==> config.mk <==
export PLATFORM = asap7
export DESIGN_NAME = tow_match_controller
export DESIGN_NICKNAME = d
export VERILOG_FILES = /design/src/rtl/tow_match_controller.sv
export SDC_FILE = /design/constraint.sdc
export NUM_CORES = 1
export LEC_CHECK = 0
export BUFFER_PORTS_ARGS = -buffer_cell BUFx4_ASAP7_75t_R
export CORE_MARGIN = 0.5
export CORE_UTILIZATION = 54
export CORNER = TC
export DETAILED_ROUTE_END_ITERATION = 10
export PLACE_DENSITY_LB_ADDON = 0.25
export REMOVE_ABC_BUFFERS = 1
export SLEW_MARGIN = 10
export SYNTH_ARGS = -nofsm -noshare
export SYNTH_HDL_FRONTEND = slang
export SYNTH_SLANG_ARGS = --single-unit
export TNS_END_PERCENT = 20
==> constraint.sdc <==
# times in ps, capacitances in fF
create_clock -name clk -period 585 [get_ports clk]
set_input_delay 117 -clock clk [delete_from_list [all_inputs] [get_ports clk]]
set_output_delay 117 -clock clk [all_outputs]
set_load 1 [all_outputs]
==> src/rtl/tow_match_controller.sv <==
// Match sequencer for the tug-of-war light chain: press edge detect, arbitration, move pulses, scoring.
// Latency: a press edge in PLAY yields a move pulse one cycle later; a point updates the score two cycles after the edge.
// Backpressure: none; pulses are fire-and-forget, presses outside PLAY are dropped and new_game only acts in GAME_OVER.
module tow_match_controller #(
  parameter int NUM_LIGHTS = 9,
  parameter int SCORE_W    = 3,
  parameter int WIN_SCORE  = 7
) (
  input  logic                  clk,
  input  logic                  reset,
  input  logic                  press_l,
  input  logic                  press_r,
  input  logic                  new_game,
  input  logic [NUM_LIGHTS-1:0] lights,
  output logic                  l_pulse,
  output logic                  r_pulse,
  output logic                  round_reset,
  output logic [SCORE_W-1:0]    score_l,
  output logic [SCORE_W-1:0]    score_r,
  output logic                  game_over,
  output logic                  winner
);

  localparam logic [2:0] ST_ROUND_INIT = 3'd0;
  localparam logic [2:0] ST_PLAY       = 3'd1;
  localparam logic [2:0] ST_POINT_L    = 3'd2;
  localparam logic [2:0] ST_POINT_R    = 3'd3;
  localparam logic [2:0] ST_GAME_OVER  = 3'd4;

  localparam logic [SCORE_W-1:0]    SCORE_MAX = {SCORE_W{1'b1}};
  localparam logic [SCORE_W-1:0]    SCORE_WIN = SCORE_W'(WIN_SCORE);
  // Masks selecting the two end lights; leftmost light is the MSB.
  localparam logic [NUM_LIGHTS-1:0] LEFT_END  = NUM_LIGHTS'(1) << (NUM_LIGHTS - 1);
  localparam logic [NUM_LIGHTS-1:0] RIGHT_END = NUM_LIGHTS'(1);

  logic [2:0]         state_q, state_d;
  logic               l_pulse_q, l_pulse_d;
  logic               r_pulse_q, r_pulse_d;
  logic [SCORE_W-1:0] score_l_q, score_l_d;
  logic [SCORE_W-1:0] score_r_q, score_r_d;
  logic               winner_q, winner_d;
  logic               prev_l_q, prev_l_d;
  logic               prev_r_q, prev_r_d;
  logic               prev_ng_q, prev_ng_d;

  logic               l_edge, r_edge, ng_edge;
  logic               left_end_lit, right_end_lit;
  logic [SCORE_W-1:0] score_l_inc, score_r_inc;

  // Rising-edge detection; the previous-value registers track every cycle so a held level never re-fires.
  always_comb begin
    prev_l_d  = press_l;
    prev_r_d  = press_r;
    prev_ng_d = new_game;
    l_edge    = press_l  & ~prev_l_q;
    r_edge    = press_r  & ~prev_r_q;
    ng_edge   = new_game & ~prev_ng_q;
  end

  // End-light status and saturating score increments used by the point states.
  always_comb begin
    left_end_lit  = |(lights & LEFT_END);
    right_end_lit = |(lights & RIGHT_END);
    score_l_inc   = (score_l_q == SCORE_MAX) ? score_l_q : score_l_q + SCORE_W'(1);
    score_r_inc   = (score_r_q == SCORE_MAX) ? score_r_q : score_r_q + SCORE_W'(1);
  end

  // Match sequencing: round restart, play arbitration, point scoring and game-over hold.
  always_comb begin
    state_d   = state_q;
    l_pulse_d = 1'b0;
    r_pulse_d = 1'b0;
    score_l_d = score_l_q;
    score_r_d = score_r_q;
    winner_d  = winner_q;
    case (state_q)
      ST_ROUND_INIT: begin
        state_d = ST_PLAY;
      end
      ST_PLAY: begin
        // Simultaneous edges cancel each other out.
        if (l_edge && !r_edge) begin
          if (left_end_lit) begin
            state_d = ST_POINT_L;
          end else begin
            l_pulse_d = 1'b1;
          end
        end else if (r_edge && !l_edge) begin
          if (right_end_lit) begin
            state_d = ST_POINT_R;
          end else begin
            r_pulse_d = 1'b1;
          end
        end
      end
      ST_POINT_L: begin
        score_l_d = score_l_inc;
        if (score_l_inc == SCORE_WIN) begin
          state_d  = ST_GAME_OVER;
          winner_d = 1'b1;
        end else begin
          state_d = ST_ROUND_INIT;
        end
      end
      ST_POINT_R: begin
        score_r_d = score_r_inc;
        if (score_r_inc == SCORE_WIN) begin
          state_d  = ST_GAME_OVER;
          winner_d = 1'b0;
        end else begin
          state_d = ST_ROUND_INIT;
        end
      end
      ST_GAME_OVER: begin
        if (ng_edge) begin
          score_l_d = '0;
          score_r_d = '0;
          state_d   = ST_ROUND_INIT;
        end
      end
      default: begin
        state_d = ST_ROUND_INIT;
      end
    endcase
  end

  // State registers; reset drops any pending pulse or score update.
  always_ff @(posedge clk or negedge reset) begin
    if (!reset) begin
      state_q   <= ST_ROUND_INIT;
      l_pulse_q <= 1'b0;
      r_pulse_q <= 1'b0;
      score_l_q <= '0;
      score_r_q <= '0;
      winner_q  <= 1'b0;
      prev_l_q  <= 1'b0;
      prev_r_q  <= 1'b0;
      prev_ng_q <= 1'b0;
    end else begin
      state_q   <= state_d;
      l_pulse_q <= l_pulse_d;
      r_pulse_q <= r_pulse_d;
      score_l_q <= score_l_d;
      score_r_q <= score_r_d;
      winner_q  <= winner_d;
      prev_l_q  <= prev_l_d;
      prev_r_q  <= prev_r_d;
      prev_ng_q <= prev_ng_d;
    end
  end

  // Moore outputs decoded from the state register.
  always_comb begin
    l_pulse     = l_pulse_q;
    r_pulse     = r_pulse_q;
    round_reset = (state_q == ST_ROUND_INIT);
    game_over   = (state_q == ST_GAME_OVER);
    score_l     = score_l_q;
    score_r     = score_r_q;
    winner      = winner_q;
  end

endmodule

* After elaboration in Yosys (flattened, before gate mapping)
Cells that the tools add are included.
** Cells by class
- $add $sub $neg :: 2
- Equality and inequality tests :: 14
- Mux-type cells :: 22
- Bitwise gates (word level) :: 6
- Reduce and logical (&&, ||, !) cells :: 12
** Operators by type and width (count)
- 3-bit two-way mux :: 9
- 3-bit == test, second input constant :: 5
- 3-bit one-hot mux with 5 select lines :: 1
- 3-bit one-hot mux with 2 select lines :: 2
- 1-bit two-way mux :: 9
- 3-bit != test, second input constant :: 3
- 3-bit by 1-bit adder with 3-bit output, second input constant :: 2
- 3-bit by 2-bit == test with 1-bit output, second input constant :: 2
- 2-bit nonzero test :: 3
- 2-bit != test, second input constant :: 2
- 2-bit AND reduction :: 2
- 4-bit AND reduction :: 1
- 1-bit AND :: 3
- 3-bit by 1-bit == test with 1-bit output, second input constant :: 1
- 3-bit logical NOT :: 1
- 1-bit NOT :: 3
- 3-bit AND reduction :: 1
- 1-bit logical AND :: 2
- 1-bit logical NOT :: 2
- 2-bit by 1-bit != test with 1-bit output, second input constant :: 1
- 1-bit one-hot mux with 2 select lines :: 1
** Storage, ports and cells
- Register bits :: 15
- Output and inout bits :: 11

* Logic depth before layout (Yosys ltp)
Gate-level depths: netlist of run 1.
- Depth in word-level cells :: 7
- Mapped depth :: 4

* Worst setup path after synthesis of run 1
Ideal clock, no wire load.
- Path kind :: register to output
- Start point :: reg state_q[2]
- End point :: out game_over
- Arrival time :: 119.8 ps
- Path slack :: 348.2 ps
- Cell stages (with the launch flop) :: 3
- Buffers on the path :: 0
- Path through :: DFFASRHQNx1 > INVx3 > AND3x1
** On the way
- Word-level cells in the longest chain between the ends :: 1
** RTL lines
- start, declared :: RTL line 36 : logic [2:0] state_q, state_d;
- start signal, assigned :: RTL line 140 : state_q <= state_d;
- 3-bit == test :: RTL line 157 : game_over = (state_q == ST_GAME_OVER);
- end, declared :: RTL line 20 : output logic game_over,
Every way passes these cells.

* Worst setup path after layout of run 1
Ends and elaborated chain as after synthesis.

==> impl_metrics.yaml, run 1 <==
run_status:
  status: "finished, final reports clean"
global_route:
  grt_max_degree: 16
  grtUsageTotal_pct: 8.041
  grt_pass1_vias: 709
  globalRoute.totalOverflow: 0
  grt_pass1_wl_um: 277
layout:
  area_delta_synth_final_pct: 35.77
  num_antenna_cells: 0
  drive_gt1_share_pct: 30.77
  n_fill_cell: 104
  multi_input_area_um2: 3.907
  finish.net_count: 119
  fin_util_pct: 75.31
  final_cell_area_um2: 14.06
  ff_latch_area_um2: 5.686
  final_cell_count_no_fill: 136
worst_setup_path:
  critPathSlowestCell: "DFFASRHQNx1"
  critical_path_class: "reg -> out"
  start_kind: "flip-flop"
  cp_num_buf_inv: 2
  crit_fanout: 7
  critical_path.top_delay_family: "flip-flops"
  cp_slowest_stage_delay_ps: 87
  crit_chain: "INVx3 -> AND3x1 -> BUFx4"
  cp-end-kind: "output port"
  arrival_ps: 204
  required_ps: 468
routing:
  routed.top_layer: "M5"
  vias: 753
  drt_iter0_drc: 13
  drtAntennaViolNets: 0
  wl_m2_um: 50
  m3_length_um: 89
  routed_wl_um: 164
  routedWlPerCell_um: 1.206
  viasPerCell: 5.537
  detail_route.first_pass.iterations: 2
  m4_length_um: 17
  drc: 0
floorplanning:
  die_width_um: 5.378
  ios: 25
  fp.dieArea_um2: 28.92
  chipHeight_um: 5.378
  num_rows: 16
  initial_utilization_pct: 55.47
  core_um2: 18.66
yosys:
  synth_top_cell_by_area: "DFFASRHQNx1"
  ys_types: 23
  seq_area_frac_synth_pct: 54.93
  synth.most_common_cell: "DFFASRHQNx1"
  syn_inst: 69
  yosys_most_used_dff: "DFFASRHQNx1"
  ys_seq_elements: 15
  synth_area_leaders: "DFFASRHQNx1 (55%), AND3x1 (5.9%), INVx1 (5.1%), AND5x1 (3.4%), NAND2x1 (3.4%)"
  ys_top_cells_by_count: "DFFASRHQNx1 (15), INVx1 (12), AND3x1 (7), NAND2x1 (4)"
  syn_area_per_cell_um2: 0.1500
  async_flop_share_pct: 100.0
  yosysWarnings: 1
  synth_area_um2: 10.35
  synth_top_area_share_pct: 54.93
sta:
  final-setup-viol-count: 0
  hold_viol: 0
  tightest_slew_ps: 64.03
  fin_crit_ps: 320.5
  rsz0062_at_grt: "false"
  slew_violations: 0
  fmax_mhz: 3120
  finalSetupTns_ps: 0
  relSlewSlack_pct: 79.99
  finalCritPeriodShare_pct: 54.79
  clock_skew_ps: 3.367
clock_tree:
  clock_sinks: 15
  cts_buffer_depth: 2
  cts-root-buf: "BUFx2"
  postCtsSetupRepairBufs: 0
  cts-htree-levels: 1
  cts_resized: 0
  ctsHoldBuffers: 0
  cts_tree: "done"
  clk_latency_ps: 43
  cts_made_buffers: 3
  path_clk_slew_ps: 27
power_and_ir_drop:
  intPower_w: 0.00007280
  combinationalPowerShare_pct: 37.6
  power_frac_seq_pct: 42.3
  pwr-share-clk_pct: 20.1
  ir_drop_uv: 3247
  switching_share_pct: 33.44
  p_sw_w: 0.00003658
  cellLeakagePower_nw: 10.06
  pwr_density_cell_mw_per_mm2: 7783
worst_hold_path:
  hp-class: "reg -> reg"
placed_design:
  place_area_um2: 13.63
  port-buffer-count: 17
  placed_cells: 132
  hpwl_um: 132.5
  gp_congestion: 0.4826
job:
  max_cap_violations: 0
-- final timing paths --
kind | start | slack [ps] | cells past startpoint | end
max in group asynchronous | reset | 497 | 1 | prev_r_q
setup / recovery | state_q[2] | 264 | 3 | game_over
hold / removal | winner | 57 | 1 | winner
hold reg to reg | winner | 57 | 1 | winner
setup reg to reg | score_l[1] | 367 | 4 | state_q[2]
min in group asynchronous | reset | 70 | 1 | score_r[0]
-- power groups by stage --
stage / clock network, W / logic (W) / registers (W)
6_report: 0.0000220 / 0.0000411 / 0.0000463
5_1_grt: 0.0000234 / 0.0000430 / 0.0000469
4_1_cts: 0.0000224 / 0.0000412 / 0.0000462
3_5_place_dp: 0 / 0.0000411 / 0.0000471
3_3_place_gp: 0 / 0.0000405 / 0.0000468
2_1_floorplan: 0 / 0.0000258 / 0.0000460
-- state kept, by name, indices dropped and copies added (netlist names) --
name and cells:
prev_l_q 1, score_r 3, score_l 3, winner 1, prev_ng_q 1, prev_r_q 1
state_q 3, r_pulse 1, l_pulse 1
-- logic make-up after synthesis --
family / synth area share (%)
AOI/OAI and AO/OA: 16.90
buffers and inverters: 6.901
DFF: 54.93
other: 0.4225
and+or+nand+nor: 20.85
-- worst register-to-register path: cells and delay by family (launching register included) --
kind               cells  stage delay [ps]
AOI/OAI and AO/OA      1               26
DFF                    1               77
and+or+nand+nor        3              101
-- cell usage in the layout (no fill, tap or decap), types with 3 or more instances in the layout --
master and count:
NOR2x1 3, OAI21x1 3, AO21x1 3, TIEHIx1 15, AND5x1 3, DFFASRHQNx1 15
INVx1 12, BUFx2 3, AND3x1 7, BUFx4 17, NAND2x1 4
-- through the flow --
stage | worst slack, ps | hold slack [ps] | total power, W
2_1_floorplan | 348.2 | 54.88 | 0.00007176
3_3_place_gp | 316.9 | 56.98 | 0.00008728
3_5_place_dp | 317.3 | 58.75 | 0.00008822
4_1_cts | 264.5 | 57.37 | 0.0001099
5_1_grt | 255.5 | 60.03 | 0.0001133
6_report | 264.5 | 56.75 | 0.0001094
-- per-layer routing --
metal	up-vias	global-route usage, %
M5	0	3.476
M4	12	2.744
M2	410	16.20
M1	289	-
M7	-	0
M6	0	0
M3	42	17.04
-- final cells by class --
type | instances | share of cell area (%)
Tap cell | 32 | 6.639
Sequential cell | 15 | 40.46
Multi-Input combinational cell | 38 | 27.80
Clock buffer | 4 | 3.008
Tie cell | 15 | 4.668
Inverter | 15 | 5.083
Timing Repair Buffer | 17 | 12.34
(Power assumes the default switching activity.)
==> inputs of run 2 (changes only) <==
Settings changed: ABC_AREA set to 1, CORE_ASPECT_RATIO set to 0.75, CORE_UTILIZATION 54 to 52.
Clock period 585 ps to 297 ps, I/O delays scaled along.
==> impl_metrics.yaml, run 2 <==
floorplanning:
  ios: 25
  initial_utilization_pct: 54.94
  num_rows: 15
  fp.dieArea_um2: 34.93
  chipHeight_um: 5.245
  die_width_um: 6.660
  core_um2: 22.74
global_route:
  grt_pass1_vias: 831
  globalRoute.totalOverflow: 0
  grt_pass1_wl_um: 326
  grt_max_degree: 16
  grtUsageTotal_pct: 7.487
worst_setup_path:
  reg2reg_depth: 6
  cp-end-kind: "output port"
  start_kind: "flip-flop"
  crit_fanout: 8
  critical_path_class: "reg -> out"
  rr_endpoint: "score_l[2]"
  timing.rr.start: "state_q[1]"
  arrival_ps: 225
  r2r_setup_slack_ps: 69
  required_ps: 238
sta:
  fmax_mhz: 3512
  rsz0062_at_grt: "false"
  relSlewSlack_pct: 80.50
  finalSetupTns_ps: 0
  finalCritPeriodShare_pct: 95.86
  clock_skew_ps: 3.801
  tightest_slew_ps: 62.41
  fin_crit_ps: 284.7
  hold_viol: 0
  layout_setup_ws_ps: 12.29
  slew_violations: 0
  final-setup-viol-count: 0
yosys:
  synth_top_area_share_pct: 45.51
  yosysWarnings: 1
  seq_area_frac_synth_pct: 45.51
  synth_area_um2: 12.50
  ys_seq_elements: 15
  ys_top_cells_by_count: "INVx1 (20), DFFASRHQNx1 (15), NAND2x1 (15), NOR2x1 (14), OAI21x1 (9)"
  syn_area_per_cell_um2: 0.1315
  synth_area_leaders: "DFFASRHQNx1 (46%), NAND2x1 (11%), NOR2x1 (9.8%), OAI21x1 (8.4%), INVx1 (7.0%)"
  yosys_most_used_dff: "DFFASRHQNx1"
  ys_types: 17
  synth_top_cell_by_area: "DFFASRHQNx1"
  syn_inst: 95
  async_flop_share_pct: 100.0
  synth.most_common_cell: "INVx1"
layout:
  num_antenna_cells: 0
  finish.net_count: 147
  drive_gt1_share_pct: 23.48
  area_delta_synth_final_pct: 29.52
  final_common_cell: "INVx1"
  most-common-layout-cells: "INVx1 (20), BUFx4 (17), NAND2x1 (15), DFFASRHQNx1 (15), TIEHIx1 (15)"
placed_design:
  gp_congestion: 0.4926
  port-buffer-count: 17
  preCtsSetupSlack_ps: 57.63
  hpwl_um: 148
power_and_ir_drop:
  ir_drop_uv: 8559
  cellLeakagePower_nw: 10.57
  pwr_density_cell_mw_per_mm2: 18790
clock_tree:
  cts-root-buf: "BUFx2"
  clock_sinks: 15
  path_clk_slew_ps: 27
  cts_made_buffers: 3
  cts_resized: 0
  cts-htree-levels: 1
  clk_latency_ps: 43
  cts_buffer_depth: 2
  cts_tree: "done"
routing:
  routedWlPerCell_um: 1.123
  detail_route.first_pass.iterations: 2
  viasPerCell: 5.204
  drt_iter0_drc: 26
  vias: 843
  drc: 0
  routed_wl_um: 182
  drtAntennaViolNets: 0
job:
  max_cap_violations: 0
worst_hold_path:
  hp-class: "in -> async"
run_status:
  status: "finished, final reports clean"
-- run 2: cell types whose count changed after synthesis, sizes merged, moves of 2 or more --
| cell | previous run | this run |
|---|---|---|
| AND5 | 3 | 0 |
| NAND2 | 4 | 16 |
| NOR3 | 0 | 2 |
| NOR2 | 3 | 15 |
| OR4 | 2 | 0 |
| OAI22 | 0 | 2 |
| AND3 | 8 | 1 |
| OAI21 | 3 | 9 |
| INV | 15 | 22 |
-- run 2: what timing repair did --
action	CTS	global route
hold buffers	0	0
setup endpoints to repair	0	1
setup buffers	0	2
-- run 2: layer usage --
layer | wire (um) | vias up | GRT usage (%)
M1 | - | 346 | -
M2 | 71 | 448 | 17.49
M3 | 89 | 35 | 14.07
M4 | 13 | 14 | 2.996
M5 | 8 | 0 | 2.622
M6 | 0 | 0 | 0
M7 | 0 | - | 0
-- run 2: critical path: stages (launching register included) --
cell	delay (ps)
DFFASRHQNx1	86
NAND2x2	29
NOR2x2	28
BUFx4	38
-- run 2: where the power goes --
| part | internal, W | leakage (nW) | switching (W) |
|---|---|---|---|
| Sequential | 0.0000797 | 2.52 | 0.0000258 |
| Combinational | 0.0000764 | 7.79 | 0.0000905 |
| Clock | 0.0000137 | 0.273 | 0.0000181 |
-- run 2: kinds of logic (layout without fill, tap and decap cells) --
group	after synthesis	in the layout	synth area share, %
buf+inv	22	45	8.168
compound gates	20	20	17.97
flops	15	15	45.51
simple gates	37	37	28.00
other cells	1	15	0.3501
-- run 2: metrics by stage --
stage                     area (um^2)  hold WS (ps)  utilization [%]  std cells  power [W]
after floorplan                 13.11         38.24                -        109  0.0002273
after global placement          15.72         56.47            69.10        156  0.0002660
after detailed placement        15.72         56.29            69.10        156  0.0002691
after CTS                       16.01         15.05            70.38        160  0.0003007
after global routing            16.18         12.99            71.15        162  0.0003179
final                           16.18         14.94            71.15        162  0.0003041
-- run 2: cell type report --
cell class	count	area, um^2
inverters	22	1.021
tie cells	15	0.6561
repair buffers	19	1.910
clock buffers	4	0.2916
flip-flops and latches	15	5.686
multi-input cells	57	5.745
fillers	130	6.561
well taps	30	0.8748
-- run 2: how the worst max path moves through the flow --
stage | from | endpoint | slack (ps)
floorplan | state_q[0] | score_l[2] | 73
finish | state_q[1] | game_over | 12
detailed placement | state_q[0] | game_over | 58
CTS | state_q[0] | game_over | 6
global placement | state_q[0] | game_over | 57
global route | state_q[1] | game_over | 4
